The PDK used here is IHP SG13G2 with a modified .lib file: the timing, capacitance and power values were changed, while the .lef, .gds and wire RC files are unchanged. All results below are for the modified .lib, and differ from what the original PDK gives.

`config.mk`:
```
export PLATFORM = ihp-sg13g2
export DESIGN_NAME = buf_col_sched
export DESIGN_NICKNAME = d
export VERILOG_FILES = /design/src/rtl/buf_col_sched_pkg.sv /design/src/rtl/buf_col_sched_col_counter.sv /design/src/rtl/buf_col_sched.sv
export SDC_FILE = /design/constraint.sdc
export NUM_CORES = 1
export LEC_CHECK = 0
export ABC_AREA = 1
export BUFFER_PORTS_ARGS = -buffer_cell sg13g2_buf_2
export CAP_MARGIN = 15
export CORE_AREA = 18 18 81 84
export DETAILED_ROUTE_END_ITERATION = 8
export DIE_AREA = 0 0 99 102
export LIB_FILES = /design/modified/sg13g2_stdcell_typ_1p20V_25C.lib
export PLACE_DENSITY_LB_ADDON = 0.1
export SLEW_MARGIN = 30
export SYNTH_ARGS = -nofsm -noshare
export SYNTH_HDL_FRONTEND = slang
export SYNTH_SLANG_ARGS = --single-unit
```
`constraint.sdc`:
```
create_clock -name CLK -period 2.6 [get_ports CLK]
set_input_delay 0.26 -clock CLK [delete_from_list [all_inputs] [get_ports CLK]]
set_output_delay 0.26 -clock CLK [all_outputs]
set_load 0.005 [all_outputs]
```
`src/rtl/buf_col_sched_pkg.sv`:
```
// Shared definitions for the buffer column scheduler: FSM encoding,
// buffer/window geometry and the modulo column increment.
package buf_col_sched_pkg;

  typedef enum logic [1:0] {
    ST_IDLE = 2'd0,
    ST_FILL = 2'd1,
    ST_RUN  = 2'd2,
    ST_DONE = 2'd3
  } state_t;

  localparam int BUF_COLS = 4;
  localparam int WIN_COLS = 3;
  localparam int COL_W    = $clog2(BUF_COLS);

  // Buffer columns form a ring, so the increment wraps naturally at BUF_COLS.
  function automatic logic [COL_W-1:0] col_inc(input logic [COL_W-1:0] col);
    return col + COL_W'(1);
  endfunction

endpackage

```
`src/rtl/buf_col_sched_col_counter.sv`:
```
// Holds the buffer column currently being written; loaded only on
// column completion by the scheduler.
module reg_buf_col_counter
  import buf_col_sched_pkg::*;
(
  input  logic             CLK,
  input  logic             RST_ASYNC_N,
  input  logic             we_i,
  input  logic [COL_W-1:0] d_i,
  output logic [COL_W-1:0] q_o
);

  logic [COL_W-1:0] col_q;

  // Column register with load enable.
  always_ff @(posedge CLK or negedge RST_ASYNC_N) begin
    if (!RST_ASYNC_N) begin
      col_q <= '0;
    end else if (we_i) begin
      col_q <= d_i;
    end else begin
      col_q <= col_q;
    end
  end

  assign q_o = col_q;

endmodule

```
`src/rtl/buf_col_sched.sv`:
```
// Schedules pixel writes into a 4-column ring buffer and hands out
// 3-column windows, stalling input when a finished column has no free slot.
module buf_col_sched
  import buf_col_sched_pkg::*;
#(
  parameter int ROWS = 8,
  parameter int COLS = 16
) (
  input  logic                    CLK,
  input  logic                    RST_ASYNC_N,
  input  logic                    START,
  input  logic                    PIX_VALID,
  output logic                    PIX_READY,
  output logic                    BUF_WE,
  output logic [$clog2(ROWS)-1:0] BUF_ROW,
  output logic [COL_W-1:0]        BUF_COL,
  output logic                    COL_REG_WE,
  output logic [COL_W-1:0]        COL_REG_D,
  output logic                    WIN_VALID,
  input  logic                    WIN_READY,
  output logic [COL_W-1:0]        WIN_COL,
  output logic                    BUSY,
  output logic                    DONE
);

  localparam int ROW_W = $clog2(ROWS);
  localparam int CNT_W = $clog2(COLS + 1);
  localparam logic [ROW_W-1:0] ROW_LAST  = ROW_W'(ROWS - 1);
  localparam logic [CNT_W-1:0] CNT_ALL   = CNT_W'(COLS);
  localparam logic [CNT_W-1:0] CNT_FIRST = CNT_W'(WIN_COLS - 1);

  state_t           state_q, state_d;
  logic [ROW_W-1:0] row_q, row_d;
  logic [CNT_W-1:0] cnt_q, cnt_d;
  logic             win_valid_q, win_valid_d;
  logic [COL_W-1:0] win_col_q, win_col_d;
  logic             pend_q, pend_d;

  logic             pix_ready_s;
  logic             accept_s;
  logic             col_done_s;
  logic             hs_s;
  logic [COL_W-1:0] buf_col_s;

  reg_buf_col_counter u_col_reg (
    .CLK         (CLK),
    .RST_ASYNC_N (RST_ASYNC_N),
    .we_i        (col_done_s),
    .d_i         (COL_REG_D),
    .q_o         (buf_col_s)
  );

  // Input is refused while a completed column waits for a window slot.
  assign pix_ready_s = ((state_q == ST_FILL) || (state_q == ST_RUN)) &&
                       (cnt_q != CNT_ALL) && !pend_q;
  assign accept_s    = PIX_VALID && pix_ready_s;
  assign col_done_s  = accept_s && (row_q == ROW_LAST);
  assign hs_s        = win_valid_q && WIN_READY;

  // Next-state for FSM, row/column counters and window tracking.
  always_comb begin
    state_d     = state_q;
    row_d       = row_q;
    cnt_d       = cnt_q;
    win_valid_d = win_valid_q;
    win_col_d   = win_col_q;
    pend_d      = pend_q;

    if (accept_s) begin
      if (col_done_s) begin
        row_d = '0;
        cnt_d = cnt_q + CNT_W'(1);
      end else begin
        row_d = row_q + ROW_W'(1);
      end
    end else begin
      row_d = row_q;
    end

    // A window-forming completion racing a handshake simply replaces the
    // consumed window, so no pending slot is needed.
    if (col_done_s && (cnt_q >= CNT_FIRST)) begin
      if (!win_valid_q) begin
        win_valid_d = 1'b1;
      end else if (hs_s) begin
        win_col_d = col_inc(win_col_q);
      end else begin
        pend_d = 1'b1;
      end
    end else if (hs_s) begin
      win_col_d = col_inc(win_col_q);
      if (pend_q) begin
        pend_d = 1'b0;
      end else begin
        win_valid_d = 1'b0;
      end
    end else begin
      win_col_d = win_col_q;
    end

    case (state_q)
      ST_IDLE: begin
        if (START) begin
          state_d   = ST_FILL;
          row_d     = '0;
          cnt_d     = '0;
          win_col_d = buf_col_s;
        end else begin
          state_d = ST_IDLE;
        end
      end
      ST_FILL: begin
        if (col_done_s && (cnt_q == CNT_FIRST)) begin
          state_d = ST_RUN;
        end else begin
          state_d = ST_FILL;
        end
      end
      ST_RUN: begin
        if ((cnt_q == CNT_ALL) && !win_valid_q && !pend_q) begin
          state_d = ST_DONE;
        end else begin
          state_d = ST_RUN;
        end
      end
      ST_DONE: begin
        state_d = ST_IDLE;
        cnt_d   = '0;
      end
      default: begin
        state_d = ST_IDLE;
      end
    endcase
  end

  // State registers.
  always_ff @(posedge CLK or negedge RST_ASYNC_N) begin
    if (!RST_ASYNC_N) begin
      state_q     <= ST_IDLE;
      row_q       <= '0;
      cnt_q       <= '0;
      win_valid_q <= 1'b0;
      win_col_q   <= '0;
      pend_q      <= 1'b0;
    end else begin
      state_q     <= state_d;
      row_q       <= row_d;
      cnt_q       <= cnt_d;
      win_valid_q <= win_valid_d;
      win_col_q   <= win_col_d;
      pend_q      <= pend_d;
    end
  end

  assign PIX_READY  = pix_ready_s;
  assign BUF_WE     = accept_s;
  assign BUF_ROW    = row_q;
  assign BUF_COL    = buf_col_s;
  assign COL_REG_WE = col_done_s;
  assign COL_REG_D  = col_done_s ? col_inc(buf_col_s) : '0;
  assign WIN_VALID  = win_valid_q;
  assign WIN_COL    = win_col_q;
  assign BUSY       = (state_q != ST_IDLE);
  assign DONE       = (state_q == ST_DONE);

endmodule

```
`ihp-sg13g2_excerpts/config.mk`:
```
# From ihp-sg13g2/config.mk (excerpt)
# A value set with ?= is a default, which the design's own settings replace.
export DONT_USE_CELLS += \
sg13g2_lgcp_1 \
sg13g2_sighold \
sg13g2_slgcp_1 \
sg13g2_dfrbp_2
export CORE_MARGIN ?= 17.5
export PLACE_DENSITY ?= 0.65
export MIN_ROUTING_LAYER    ?= Metal2
export MAX_ROUTING_LAYER    ?= Metal5
```
`ihp-sg13g2_excerpts/tech.lef`:
```
# From ihp-sg13g2/lef/sg13g2_tech.lef (excerpt)
LAYER Metal1
  TYPE ROUTING ;
  DIRECTION HORIZONTAL ;
  PITCH 0.42 ;
  WIDTH 0.16 ;
END Metal1
LAYER Metal2
  TYPE ROUTING ;
  DIRECTION VERTICAL ;
  PITCH 0.48 ;
  WIDTH 0.20 ;
END Metal2
LAYER Metal3
  TYPE ROUTING ;
  DIRECTION HORIZONTAL ;
  PITCH 0.42 ;
  WIDTH 0.20 ;
END Metal3
LAYER Metal4
  TYPE ROUTING ;
  DIRECTION VERTICAL ;
  PITCH 0.48 ;
  WIDTH 0.20 ;
END Metal4
LAYER Metal5
  TYPE ROUTING ;
  DIRECTION HORIZONTAL ;
  PITCH 0.42 ;
  WIDTH 0.20 ;
END Metal5
# From ihp-sg13g2/lef/sg13g2_stdcell.lef (excerpt)
SITE CoreSite
  CLASS CORE ;
  SIZE 0.48 BY 3.78 ;
END CoreSite
```
`ihp-sg13g2_excerpts/setRC.tcl`:
```
# From ihp-sg13g2/setRC.tcl (excerpt)
# kohm/um and pF/um, for estimates until the routed wires are extracted.
set_layer_rc -layer Metal2 -resistance 2.53519E-03 -capacitance 1.69121E-04
set_layer_rc -layer Metal3 -resistance 1.54329E-03 -capacitance 1.82832E-04
set_layer_rc -layer Metal4 -resistance 6.31424E-04 -capacitance 1.66454E-04
set_layer_rc -layer Metal5 -resistance 6.84051E-04 -capacitance 8.57431E-05
set_wire_rc -signal -resistance 2.07259E-03 -capacitance 1.73072E-04
set_wire_rc -clock -resistance 2.48603E-03 -capacitance 1.44812E-04
```
`ihp-sg13g2_excerpts/modified/cells.lib`:
```
/* modified .lib (not the original values) */
/* Excerpt of the modified library that the flow read. It holds, for a selection of cell families,
   the type with the most total area after synthesis (run 1). Some cells of the worst setup path
   after layout (run 1) are included. Some of that path's arcs have their delay table, with only the
   index points near the path's slews and loads. Of an arc's conditions, only those that set its
   delay on the path are kept. Further tables are examples, with their first few index points only.
   Everything else is left out. */
/* /design/modified/sg13g2_stdcell_typ_1p20V_25C.lib (modified) */
library (sg13g2_stdcell_typ_1p20V_25C) {
  delay_model : table_lookup;
  capacitive_load_unit (1,pf);
  leakage_power_unit : "1pW";
  time_unit : "1ns";
  voltage_unit : "1V";
  nom_voltage : 1.2;
  power_lut_template (POWER_7x7ds1) {
    variable_1 : input_transition_time;
    variable_2 : total_output_net_capacitance;
  }
  lu_table_template (TIMING_DELAY_7x7ds1) {
    variable_1 : input_net_transition;
    variable_2 : total_output_net_capacitance;
  }
  power_lut_template (passive_POWER_7x1ds1) {
    variable_1 : input_transition_time;
  }
  cell (sg13g2_a21oi_1) {
    area : 9.072;
    cell_leakage_power : 161.413;
    pin (Y) {
      direction : "output";
      function : "!((A1*A2)+B1)";
    }
    pin (A1) {
      direction : "input";
      capacitance : 0.00244128;
      rise_capacitance : 0.0024186;
      fall_capacitance : 0.00246396;
    }
    pin (A2) {
      direction : "input";
      capacitance : 0.00247009;
      rise_capacitance : 0.00250761;
      fall_capacitance : 0.00243256;
    }
    pin (B1) {
      direction : "input";
      capacitance : 0.00233141;
      rise_capacitance : 0.00238853;
      fall_capacitance : 0.00227431;
    }
  }
  cell (sg13g2_a21oi_2) {
    area : 14.5152;
    pin (Y) {
      direction : "output";
      function : "!((A1*A2)+B1)";
      timing () {
        related_pin : "B1";
        timing_sense : negative_unate;
        timing_type : combinational;
        when : "(A1 * !A2)";
        cell_rise (TIMING_DELAY_7x7ds1) {
          index_1 ("0.0186, 0.0966");
          index_2 ("0.001, 0.0468");
          values ( \
            "0.0317574, 0.139986", \
            "0.0521829, 0.167823" \
          );
        }
      }
    }
    pin (A1) {
      direction : "input";
      capacitance : 0.00470856;
      rise_capacitance : 0.00466407;
      fall_capacitance : 0.00475305;
    }
    pin (A2) {
      direction : "input";
      capacitance : 0.00492503;
      rise_capacitance : 0.0049988;
      fall_capacitance : 0.00485125;
    }
    pin (B1) {
      direction : "input";
      capacitance : 0.00456849;
      rise_capacitance : 0.00468314;
      fall_capacitance : 0.00445383;
    }
  }
  cell (sg13g2_and2_1) {
    area : 9.072;
    cell_leakage_power : 161.004;
    pin (X) {
      direction : "output";
      function : "(A*B)";
      timing () {
        related_pin : "A";
        timing_sense : positive_unate;
        timing_type : combinational;
        cell_rise (TIMING_DELAY_7x7ds1) {
          index_1 ("0.0186, 0.0966");
          index_2 ("0.001, 0.0234, 0.039");
          values ( \
            "0.0623196, 0.126977, 0.168058", \
            "0.092578, 0.15815, 0.19916" \
          );
        }
      }
    }
    pin (A) {
      direction : "input";
      capacitance : 0.00284767;
      rise_capacitance : 0.00284969;
      fall_capacitance : 0.00284563;
    }
    pin (B) {
      direction : "input";
      capacitance : 0.00284045;
      rise_capacitance : 0.00290024;
      fall_capacitance : 0.00278067;
    }
  }
  cell (sg13g2_buf_2) {
    area : 9.072;
    pin (X) {
      direction : "output";
      function : "A";
      timing () {
        related_pin : "A";
        timing_sense : positive_unate;
        timing_type : combinational;
        cell_rise (TIMING_DELAY_7x7ds1) {
          index_1 ("0.0186, 0.0966, 0.174");
          index_2 ("0.001, 0.0468");
          values ( \
            "0.0364444, 0.0820313", \
            "0.0607805, 0.10707", \
            "0.0765265, 0.123779" \
          );
        }
      }
    }
    pin (A) {
      direction : "input";
      capacitance : 0.00259307;
      rise_capacitance : 0.00263637;
      fall_capacitance : 0.00254976;
    }
  }
  cell (sg13g2_dfrbpq_1) {
    area : 48.9888;
    cell_leakage_power : 821.931;
    pin (Q) {
      direction : "output";
      function : "IQ";
      timing () {
        related_pin : "CLK";
        timing_sense : non_unate;
        timing_type : rising_edge;
        cell_rise (TIMING_DELAY_7x7ds1) {
          index_1 ("0.0186, 0.0966, 0.174");
          index_2 ("0.001, 0.0234");
          values ( \
            "0.128176, 0.181676", \
            "0.158984, 0.212956", \
            "0.180033, 0.233905" \
          );
        }
      }
    }
    pin (CLK) {
      direction : "input";
      capacitance : 0.00296356;
      rise_capacitance : 0.0031772;
      fall_capacitance : 0.0027143;
      internal_power () {
        rise_power (passive_POWER_7x1ds1) {
          index_1 ("0.0186, 0.0966, 0.174");
          values ( \
            "0.00629668, 0.00607648, 0.00609153" \
          );
        }
      }
    }
    pin (D) {
      direction : "input";
      capacitance : 0.00151899;
      rise_capacitance : 0.0015082;
      fall_capacitance : 0.0015298;
    }
    pin (RESET_B) {
      direction : "input";
      capacitance : 0.00544273;
      rise_capacitance : 0.00545335;
      fall_capacitance : 0.00543387;
    }
    ff (IQ,IQN) {
      clear : "RESET_B'";
      clocked_on : "CLK";
      next_state : "D";
    }
  }
  cell (sg13g2_inv_1) {
    area : 5.4432;
    cell_leakage_power : 62.3732;
    pin (Y) {
      direction : "output";
      function : "!(A)";
      internal_power () {
        related_pin : "A";
        rise_power (POWER_7x7ds1) {
          index_1 ("0.0186, 0.0966");
          index_2 ("0.001, 0.0234");
          values ( \
            "0.00160947, 0.00206968", \
            "0.001609, 0.0018135" \
          );
        }
      }
    }
    pin (A) {
      direction : "input";
      capacitance : 0.00272408;
      rise_capacitance : 0.00277324;
      fall_capacitance : 0.00267492;
    }
  }
  cell (sg13g2_inv_4) {
    area : 10.8864;
    pin (Y) {
      direction : "output";
      function : "!(A)";
      timing () {
        related_pin : "A";
        timing_sense : negative_unate;
        timing_type : combinational;
        cell_fall (TIMING_DELAY_7x7ds1) {
          index_1 ("0.0966, 0.174, 0.3294");
          index_2 ("0.001, 0.0936");
          values ( \
            "0.0294219, 0.108263", \
            "0.0367392, 0.139497", \
            "0.0458664, 0.186259" \
          );
        }
      }
    }
    pin (A) {
      direction : "input";
      capacitance : 0.01066;
      rise_capacitance : 0.0108512;
      fall_capacitance : 0.0104688;
    }
  }
  cell (sg13g2_nand2_1) {
    area : 7.2576;
    cell_leakage_power : 104.807;
    pin (Y) {
      direction : "output";
      function : "!(A*B)";
      internal_power () {
        related_pin : "B";
        rise_power (POWER_7x7ds1) {
          index_1 ("0.0186, 0.0966, 0.174");
          index_2 ("0.001, 0.0234, 0.039");
          values ( \
            "0.00138107, 0.00148553, 0.00146805", \
            "0.00127306, 0.00138915, 0.00139283", \
            "0.00135543, 0.00134549, 0.00137176" \
          );
        }
      }
    }
    pin (A) {
      direction : "input";
      capacitance : 0.00253962;
      rise_capacitance : 0.00257632;
      fall_capacitance : 0.00250291;
    }
    pin (B) {
      direction : "input";
      capacitance : 0.00262075;
      rise_capacitance : 0.00272451;
      fall_capacitance : 0.00251698;
    }
  }
  cell (sg13g2_nand2b_2) {
    area : 14.5152;
    pin (Y) {
      direction : "output";
      function : "!(!A_N*B)";
      timing () {
        related_pin : "B";
        timing_sense : negative_unate;
        timing_type : combinational;
        cell_fall (TIMING_DELAY_7x7ds1) {
          index_1 ("0.0186, 0.0966");
          index_2 ("0.001, 0.0468");
          values ( \
            "0.0266716, 0.125223", \
            "0.0470919, 0.165265" \
          );
        }
      }
    }
    pin (A_N) {
      direction : "input";
      capacitance : 0.00193572;
      rise_capacitance : 0.00196424;
      fall_capacitance : 0.00190721;
    }
    pin (B) {
      direction : "input";
      capacitance : 0.00494178;
      rise_capacitance : 0.00502337;
      fall_capacitance : 0.00486019;
    }
  }
  cell (sg13g2_nor2_1) {
    area : 7.2576;
    cell_leakage_power : 134.336;
    pin (Y) {
      direction : "output";
      function : "!(A+B)";
      timing () {
        related_pin : "B";
        timing_sense : negative_unate;
        timing_type : combinational;
        cell_rise (TIMING_DELAY_7x7ds1) {
          index_1 ("0.0186, 0.0966");
          index_2 ("0.001, 0.0234");
          values ( \
            "0.0393425, 0.186351", \
            "0.0647333, 0.225539" \
          );
        }
      }
    }
    pin (A) {
      direction : "input";
      capacitance : 0.00331434;
      rise_capacitance : 0.00328328;
      fall_capacitance : 0.00334541;
    }
    pin (B) {
      direction : "input";
      capacitance : 0.00318178;
      rise_capacitance : 0.00326212;
      fall_capacitance : 0.00310142;
    }
  }
  cell (sg13g2_o21ai_1) {
    area : 9.072;
    cell_leakage_power : 224.153;
    pin (Y) {
      direction : "output";
      function : "!((A1+A2)*B1)";
      timing () {
        related_pin : "A1";
        timing_sense : negative_unate;
        timing_type : combinational;
        cell_rise (TIMING_DELAY_7x7ds1) {
          index_1 ("0.0186, 0.0966");
          index_2 ("0.001, 0.0234");
          values ( \
            "0.0681783, 0.2281", \
            "0.0972553, 0.261153" \
          );
        }
      }
    }
    pin (A1) {
      direction : "input";
      capacitance : 0.00380985;
      rise_capacitance : 0.00391452;
      fall_capacitance : 0.00370518;
    }
    pin (A2) {
      direction : "input";
      capacitance : 0.00377488;
      rise_capacitance : 0.00398612;
      fall_capacitance : 0.00356364;
    }
    pin (B1) {
      direction : "input";
      capacitance : 0.00362688;
      rise_capacitance : 0.00372857;
      fall_capacitance : 0.00352519;
    }
  }
  cell (sg13g2_xor2_1) {
    area : 14.5152;
    cell_leakage_power : 181.121;
    pin (X) {
      direction : "output";
      function : "(A^B)";
      timing () {
        related_pin : "A";
        timing_sense : positive_unate;
        timing_type : combinational;
        when : "!B";
        cell_rise (TIMING_DELAY_7x7ds1) {
          index_1 ("0.0186, 0.0966");
          index_2 ("0.001, 0.0234");
          values ( \
            "0.0510031, 0.146004", \
            "0.0771784, 0.171699" \
          );
        }
      }
    }
    pin (A) {
      direction : "input";
      capacitance : 0.00465367;
      rise_capacitance : 0.00470906;
      fall_capacitance : 0.00459827;
    }
    pin (B) {
      direction : "input";
      capacitance : 0.00415984;
      rise_capacitance : 0.00422558;
      fall_capacitance : 0.0040941;
    }
  }
}
```
(results with the modified .lib)
### Cells and area after synthesis (run 1), for the excerpt's cell types

Instances and area
* dfrbpq_1: count 16, total area 783.8 sq um
* nand2_1: count 19, total area 137.9 sq um
* inv_1: count 20, total area 108.9 sq um
* a21oi_1: count 8, total area 72.6 sq um
* o21ai_1: count 6, total area 54.4 sq um
* nor2_1: count 6, total area 43.5 sq um
* xor2_1: count 3, total area 43.5 sq um
* a21oi_2: count 1, total area 14.5 sq um
* nand2b_2: count 1, total area 14.5 sq um
* inv_4: count 1, total area 10.9 sq um
* and2_1: count 1, total area 9.1 sq um
* types not in the excerpt (9): count 19, total area 194.1 sq um
* total: count 101, total area 1487.8 sq um

### Worst setup path after layout (run 1), arc by arc

Extracted parasitics: loads include the wires, and delays are computed at the effective capacitance, not at the whole load.

* path type: flip-flop to output port
* launch clock arrival: 0.1152 ns

Arcs
* dfrbpq_1: pins CLK->Q, transitions rise->rise, input wire delay 0.0000 ns, input transition 0.0322 ns, fanout 5, load capacitance 0.0213 pF, cell delay 0.1820 ns
* xor2_1: pins A->X, transitions rise->rise, input wire delay 0.0003 ns, input transition 0.0768 ns, fanout 2, load capacitance 0.0095 pF, cell delay 0.1063 ns
* nand2b_2: pins B->Y, transitions rise->fall, input wire delay 0.0001 ns, input transition 0.0743 ns, fanout 1, load capacitance 0.0055 pF, cell delay 0.0524 ns
* a21oi_2: pins B1->Y, transitions fall->rise, input wire delay 0.0000 ns, input transition 0.0376 ns, fanout 3, load capacitance 0.0114 pF, cell delay 0.0616 ns
* nand4_1: pins A->Y, transitions rise->fall, input wire delay 0.0001 ns, input transition 0.0581 ns, fanout 4, load capacitance 0.0169 pF, cell delay 0.1941 ns
* nor2b_2: pins A->Y, transitions fall->rise, input wire delay 0.0002 ns, input transition 0.2074 ns, fanout 7, load capacitance 0.0341 pF, cell delay 0.2191 ns
* inv_4: pins A->Y, transitions rise->fall, input wire delay 0.0003 ns, input transition 0.2030 ns, fanout 7, load capacitance 0.0230 pF, cell delay 0.0646 ns
* nor2_1: pins B->Y, transitions fall->rise, input wire delay 0.0000 ns, input transition 0.0464 ns, fanout 2, load capacitance 0.0061 pF, cell delay 0.0830 ns
* buf_2: pins A->X, transitions rise->rise, input wire delay 0.0000 ns, input transition 0.0783 ns, fanout 1, load capacitance 0.0074 pF, cell delay 0.0614 ns

* arrival: 1.1407 ns
* required time: 2.3400 ns
* slack: 1.1993 ns

(results with the modified .lib)
==> key figures, run 1 <==
Run status
  • Outcome: complete, no violations

Timing
  • Time the final worst path needs with I/O delays and setup: 1.401 ns
  • Period Utilization, post-route: 0.5387
  • Rel. slew slack: 0.8846
  • Actual slew at the worst max-slew pin: 0.2894 ns
  • Setup Skew: 0.003500 ns
  • Final Hold Violating Endpoints: 0
  • Achievable clock frequency: 713.9 MHz
  • Final-layout setup total negative slack: 0 ns
  • Max-fanout violation count: 0
  • Setup repair after global routing missed its margin: false
  • Setup-violating endpoint count in the final report: 0
  • Max-slew violation total from the final report: 0

Clock network
  • Count of cells resized by post-cts repair: 0
  • Clock slew at the register clock pins of the worst setup and hold paths: 0.03 ns
  • Clock latency reported for the late side of the worst-skew pair: 0.12 ns
  • Total clock buffers created by CTS: 5
  • Level count of the clock H-tree: 2
  • Buffer depth of the longest clock path: 2
  • Root Driver: sg13g2_buf_2
  • Hold buffer count at CTS: 0
  • Sink Count: 16
  • CTS tree: done
  • Post-CTS Repair Setup Buffers: 0

Layout
  • Final-stage net count: 134
  • Post-route core utilization: 0.4290
  • # diodes: 0
  • Area growth syn-to-layout: 15.61%
  • Number of filler cells placed in the layout: 264
  • Share of cells above drive strength 1: 0.2205

Floorplanning
  • Number of placed I/O pins: 20
  • Number of tap instances: 0
  • Initial core utilization: 0.3710
  • Core Region: 4010 um^2
  • Total die area: 10100 um^2
  • Height of the chip: 102 um
  • Floorplan die width: 99 um
  • FP Rows: 17

Min path
  • Class of the worst hold path: register to register
  • Hold path startpoint: u_col_reg.q_o[0]

Placement
  • Hpwl dp: 2155 um
  • Number of I/O port buffers: 19
  • Routability congestion estimate from global placement: 0.4557

Synthesis
  • Sequential cell area fraction in the yosys report: 0.5268
  • Compound-gate portion of the synthesized area: 0.1037
  • Count leader, synth: sg13g2_inv_1
  • Synth Net Count: 106
  • Basic-gate share of the synthesized area counting and, or, nand and nor cells: 0.2500
  • Cell type with the highest aggregate area in the netlist: sg13g2_dfrbpq_1
  • Syn_area_per_cell: 14.73 um^2
  • Xor/xnor share of the synthesized area: 0.03902
  • Number of flip-flops and latches in the synthesized netlist: 16
  • Proportion of netlist area held by the largest area contributor: 0.5268
  • Cell area after synthesis: 1488 um^2
  • Share of cell area taken by muxes after synthesis: 0
  • Main combinational cell family by area after synthesis: simple AND/OR/NAND/NOR gates
  • Mapped Cells: 101
  • Synth top cells by count: sg13g2_inv_1, sg13g2_nand2_1, sg13g2_dfrbpq_1
  • Most frequently used flop master after synthesis: sg13g2_dfrbpq_1
  • Post-synth cell types: 20
  • Cell types occupying the most area after synthesis: sg13g2_dfrbpq_1, sg13g2_nand2_1, sg13g2_inv_1, sg13g2_a21oi_1, sg13g2_o21ai_1
  • Syn. warnings: 1

Route
  • Drt via density: 5.567
  • First-pass DRT Iterations: 4
  • Drt drc: 0
  • Routed wire length: 2653 um
  • Via count: 707
  • Total Metal4 wirelength after detailed routing: 60 um
  • Wire length the detailed router placed on Metal2: 1424 um
  • Iteration-0 DRC count of the detailed router: 24
  • Metal3 WL post-DR: 1168 um
  • Routed wirelength normalized by instance count: 20.89 um
  • Antenna violation net count after detailed routing: 0

Worst setup path
  • Kind of end point of the critical path: output port
  • Data arrival, critical path: 1.14 ns
  • CP cell instances: xor2_1 -> nand2b_2 -> a21oi_2 -> nand4_1 -> nor2b_2 -> inv_4 -> nor2_1 -> buf_2
  • Req. time, crit path: 2.34 ns
  • Startpoint of the worst-slack reg-to-reg timing path: state_q[0]
  • Crit path kind: register to output port
  • Kind of start point of the critical path: register
  • Gate family responsible for the most delay along the worst path: simple AND/OR/NAND/NOR gates
  • Worst-path maximum fanout: 7
  • Highest-delay cell along the critical path: sg13g2_nor2b_2
  • CP startpoint: state_q[0]
  • Stage delay of the slowest cell on the critical path: 0.22 ns
  • Sum of buffers and inverters on the critical path: 2

Pwr
  • Total power divided by cell area: 349.9 nW/um^2
  • IR Drop Worst-Case VDD: 1.709 mV
  • Pleak: 137.3 nW

Job
  • Number of maximum-capacitance constraint violations: 0

GRT
  • Total routing resource utilization after global routing: 0.04120
  • First-pass GRT wire length: 4276 um
  • Number of antenna violations at the first check in global routing: 0
  • Remaining global-route overflow: 0
  • Via count of the first global-routing pass: 725
  • Maximum number of pins on one net before global-route repair: 9
-- metal layers --
layer	GRT usage	part of all wire	up-vias
Metal1	-	-	389
Metal2	0.1034	0.54	306
Metal3	0.06503	0.44	12
Metal4	0	0.023	0
Metal5	0	0	-
-- worst register-to-register path, stage delays in order, from the launching register on --
cell and delay (ns):
sg13g2_dfrbpq_1 0.18, sg13g2_xor2_1 0.11, sg13g2_nand2b_2 0.05, sg13g2_a21oi_2 0.06, sg13g2_nand4_1 0.19, sg13g2_nor3_1 0.29, sg13g2_nand2_1 0.11, sg13g2_a21oi_1 0.07
sg13g2_and2_1 0.08
-- layout by cell type (no fill, tap or decap) --
cell	n
sg13g2_a21o_1	1
sg13g2_a21oi_1	8
sg13g2_a21oi_2	1
sg13g2_and2_1	1
sg13g2_buf_1	2
sg13g2_buf_2	24
sg13g2_dfrbpq_1	16
sg13g2_inv_1	20
sg13g2_inv_4	1
sg13g2_nand2_1	19
sg13g2_nand2b_1	2
sg13g2_nand2b_2	1
sg13g2_nand3_1	5
sg13g2_nand4_1	4
sg13g2_nor2_1	6
sg13g2_nor2b_1	1
sg13g2_nor2b_2	1
sg13g2_nor3_1	3
sg13g2_nor4_1	1
sg13g2_o21ai_1	6
sg13g2_xnor2_1	1
sg13g2_xor2_1	3
-- cell type report --
cell class | count | area [um^2] | area share
clock buffer | 5 | 45.36 | 0.02637
inverter | 21 | 119.8 | 0.06962
multi-input combinational | 64 | 584.2 | 0.3397
sequential | 16 | 783.8 | 0.4557
timing repair buffer | 21 | 186.9 | 0.1086
-- kinds of logic (layout without fill, tap and decap cells) --
logic type                after synthesis  count (layout)
buffers and inverters                  21              47
AOI/OAI and AO/OA                      16              16
and+or+nand+nor                        44              44
xor gates and xnor gates                4               4
DFF                                    16              16
-- registers in the layout, indices dropped and copies added (netlist names) --
signal	cells
cnt_q	5
BUF_ROW	3
WIN_COL	2
state_q	2
u_col_reg.q_o	2
WIN_VALID	1
pend_q	1
-- power by group --
group / internal (mW) / switching [mW]
clock: 0.0341 / 0.0553
sequential: 0.256 / 0.0457
combinational: 0.0963 / 0.114
total: 0.387 / 0.215
-- worst paths after layout --
| kind | end | slack (ns) | depth (start not counted) |
|---|---|---|---|
| max | COL_REG_D[1] | 1.20 | 8 |
| min | u_col_reg.q_o[0] | 0.25 | 1 |
| min in group asynchronous | WIN_VALID | 0.43 | 2 |
| max in group asynchronous | u_col_reg.q_o[0] | 2.15 | 2 |
| max reg2reg | cnt_q[3] | 1.35 | 8 |
| min reg2reg | u_col_reg.q_o[0] | 0.25 | 1 |
-- metrics by stage --
stage | hold WS (ns) | cell area, um^2 | instances | total power [mW] | setup slack [ns]
5_1_grt | 0.2688 | 1720 | 127 | 0.6645 | 1.015
3_5_place_dp | 0.2420 | 1675 | 122 | 0.5216 | 1.303
2_1_floorplan | 0.2312 | 1488 | 101 | 0.4166 | 1.467
4_1_cts | 0.2502 | 1720 | 127 | 0.6131 | 1.165
6_report | 0.2500 | 1720 | 127 | 0.6019 | 1.199
3_3_place_gp | 0.2499 | 1675 | 122 | 0.5189 | 1.345
(Power assumes the default switching activity.)
==> run 2: changes to the inputs <==
==> constraint.sdc (replaced) <==
create_clock -name CLK -period 1.3 [get_ports CLK]
set_input_delay 0.13 -clock CLK [delete_from_list [all_inputs] [get_ports CLK]]
set_output_delay 0.13 -clock CLK [all_outputs]
set_load 0.005 [all_outputs]
(results with the modified .lib)
==> key figures, run 2 (synthesized netlist as in run 1, its figures left out) <==
Worst setup path
  • CP cell instances: xor2_1 -> nand2b_2 -> a21oi_2 -> nand4_1 -> buf_1 -> nor3_1 -> nand2_1 -> a21oi_1 -> and2_1 (was xor2_1 -> nand2b_2 -> a21oi_2 -> nand4_1 -> nor2b_2 -> inv_4 -> nor2_1 -> buf_2)
  • Crit path kind: register to register (was register to output port)
  • Stage delay of the slowest cell on the critical path: 0.23 ns (was 0.22 ns)
  • Worst-path maximum fanout: 5 (was 7)
  • Reg2Reg Setup Slack: 0.17 ns (was 1.35 ns)
  • Data arrival, critical path: 1.15 ns (was 1.14 ns)
  • Kind of start point of the critical path: register (unchanged)
  • Kind of end point of the critical path: register (was output port)
  • Req. time, crit path: 1.31 ns (was 2.34 ns)
  • Highest-delay cell along the critical path: sg13g2_nor3_1 (was sg13g2_nor2b_2)

Layout
  • Area growth syn-to-layout: 17.56% (was 15.61%)
  • Share of cells above drive strength 1: 0.2137 (was 0.2205)
  • Largest reg by FF count: cnt_q (unchanged)
  • Post-route core utilization: 0.4362 (was 0.4290)
  • Most frequent standard cell in the layout excluding fill and tap cells: sg13g2_buf_2 (unchanged)
  • Number of non-filler instances in the completed layout: 131 (was 127)
  • Register Area: 783.8 um^2 (unchanged)
  • Final-stage net count: 138 (was 134)
  • Max reg flops: 5 (unchanged)
  • Number of filler cells placed in the layout: 259 (was 264)
  • Multi-input gate area in the final layout: 584.2 um^2 (unchanged)
  • Final Instance Area: 1749 um^2 (was 1720 um^2)
  • Most frequent cells in the layout: sg13g2_buf_2, sg13g2_inv_1, sg13g2_nand2_1, sg13g2_dfrbpq_1, sg13g2_a21oi_1 (unchanged)
  • # diodes: 0 (unchanged)

Timing
  • Slack of the critical path: 0.1690 ns (was 1.199 ns)
  • Time the final worst path needs with I/O delays and setup: 1.131 ns
  • Achievable clock frequency: 884.2 MHz
  • Setup repair after global routing missed its margin: false (unchanged)
  • Actual slew at the worst max-slew pin: 0.2712 ns (was 0.2894 ns)
  • Final-layout setup total negative slack: 0 ns (unchanged)
  • Setup Skew: 0.004129 ns (was 0.003500 ns)
  • Max-fanout violation count: 0 (unchanged)
  • Final Hold Violating Endpoints: 0 (unchanged)
  • Period Utilization, post-route: 0.8700
  • Setup-violating endpoint count in the final report: 0 (unchanged)
  • Rel. slew slack: 0.8919 (was 0.8846)
  • Hold slack final: 0.1433 ns (was 0.2500 ns)
  • Max-slew violation total from the final report: 0 (unchanged)

Job
  • Number of maximum-capacitance constraint violations: 0 (unchanged)

Clock network
  • Buffer depth of the longest clock path: 2 (unchanged)
  • Root Driver: sg13g2_buf_2 (unchanged)
  • Clock slew at the register clock pins of the worst setup and hold paths: 0.03 ns (about the same)
  • Level count of the clock H-tree: 2 (unchanged)
  • Count of cells resized by post-cts repair: 0 (unchanged)
  • Total clock buffers created by CTS: 5 (unchanged)
  • CTS tree: done (unchanged)
  • Clock latency reported for the late side of the worst-skew pair: 0.11 ns (was 0.12 ns)
  • Hold buffer count at CTS: 0 (unchanged)
  • Sink Count: 16 (unchanged)

Pwr
  • Switching power as a share of total power: 0.3509 (was 0.3574)
  • Clock Power Share: 0.142 (was 0.149)
  • Total power divided by cell area: 687.2 nW/um^2 (was 349.9 nW/um^2)
  • Net switching component of the power: 0.4218 mW (was 0.2151 mW)
  • Part of the total power dissipated in sequential elements: 0.503 (was 0.502)
  • IR Drop Worst-Case VDD: 3.629 mV (was 1.709 mV)
  • Design Power: 1.202 mW (was 0.6019 mW)
  • Total internal power: 0.7801 mW (was 0.3867 mW)
  • Pleak: 137.7 nW (was 137.3 nW)
  • Comb pwr share: 0.354 (was 0.350)

Floorplanning
  • Core Region: 4010 um^2 (unchanged)
  • FP Rows: 17 (unchanged)
  • Height of the chip: 102 um (unchanged)
  • Total die area: 10100 um^2 (unchanged)
  • Number of placed I/O pins: 20 (unchanged)
  • Number of tap instances: 0 (unchanged)
  • Initial core utilization: 0.3710 (unchanged)
  • Floorplan die width: 99 um (unchanged)

Route
  • First-pass DRT Iterations: 4 (unchanged)
  • Antenna violation net count after detailed routing: 0 (unchanged)
  • Drt drc: 0 (unchanged)
  • Iteration-0 DRC count of the detailed router: 31 (was 24)
  • Routed wirelength normalized by instance count: 19.49 um (was 20.89 um)
  • Drt via density: 5.359 (was 5.567)
  • Via count: 702 (was 707)
  • Routed wire length: 2553 um (was 2653 um)

GRT
  • Remaining global-route overflow: 0 (unchanged)
  • Via count of the first global-routing pass: 741 (was 725)
  • First-pass GRT wire length: 4168 um (was 4276 um)
  • Maximum number of pins on one net before global-route repair: 9 (unchanged)
  • Total routing resource utilization after global routing: 0.03953 (was 0.04120)
  • Number of antenna violations at the first check in global routing: 0 (unchanged)

Placement
  • Pre-CTS WS: 0.1715 ns (was 1.303 ns)
  • Post-Place Cell Area: 1682 um^2 (was 1675 um^2)
  • Number of I/O port buffers: 19 (unchanged)
  • Hpwl dp: 2059 um (was 2155 um)
  • Post-Place Cells: 123 (was 122)
  • Routability congestion estimate from global placement: 0.4562 (was 0.4557)

Min path
  • Class of the worst hold path: input port to async pin (was register to register)

Run status
  • Outcome: complete, no violations (unchanged)
-- run 2: path summary, 6_finish.rpt --
path	startpoint	endpoint	cells after the start
worst max-delay path	state_q[0]	cnt_q[3]	9
worst min-delay path	RST_ASYNC_N	u_col_reg.q_o[0]	1
max in group asynchronous	RST_ASYNC_N	WIN_VALID	2
worst max register to register	state_q[0]	cnt_q[3]	9
min in group CLK	WIN_READY	pend_q	3
worst min register to register	u_col_reg.q_o[0]	u_col_reg.q_o[0]	1
-- run 2: what timing repair did --
action / CTS / global route
endpoints found under the setup margin: 0 / 1
endpoints found under the hold margin: 0 / 0
setup buffers: 0 / 3
-- run 2: power by group through the flow --
stage / Clock, mW / Combinational, mW / Sequential (mW)
floorplan: 0 / 0.241 / 0.592
global placement: 0 / 0.430 / 0.608
detailed placement: 0 / 0.426 / 0.610
CTS: 0.178 / 0.431 / 0.607
global route: 0.201 / 0.500 / 0.627
finish: 0.171 / 0.426 / 0.605
-- run 2: routing by layer --
metal | routed length, um | GRT usage | vias up
Metal1 | - | - | 396
Metal2 | 1381 | 0.09873 | 300
Metal4 | 22 | 0 | 0
Metal5 | 0 | 0 | -
Metal3 | 1150 | 0.06280 | 6
-- run 2: area by class of cell --
class	instances	share of cell area
Clock buffer	5	0.02593
Inverter	21	0.06846
Multi-Input combinational cell	64	0.3340
Sequential cell	16	0.4481
Timing Repair Buffer	25	0.1234
-- run 2: critical path, delay by kind of cell (launching register included) --
family	cells	cell delay [ns]
compound gates	2	0.13
buf+inv	1	0.08
simple gates	5	0.55
xor+xnor	1	0.10
flops	1	0.18
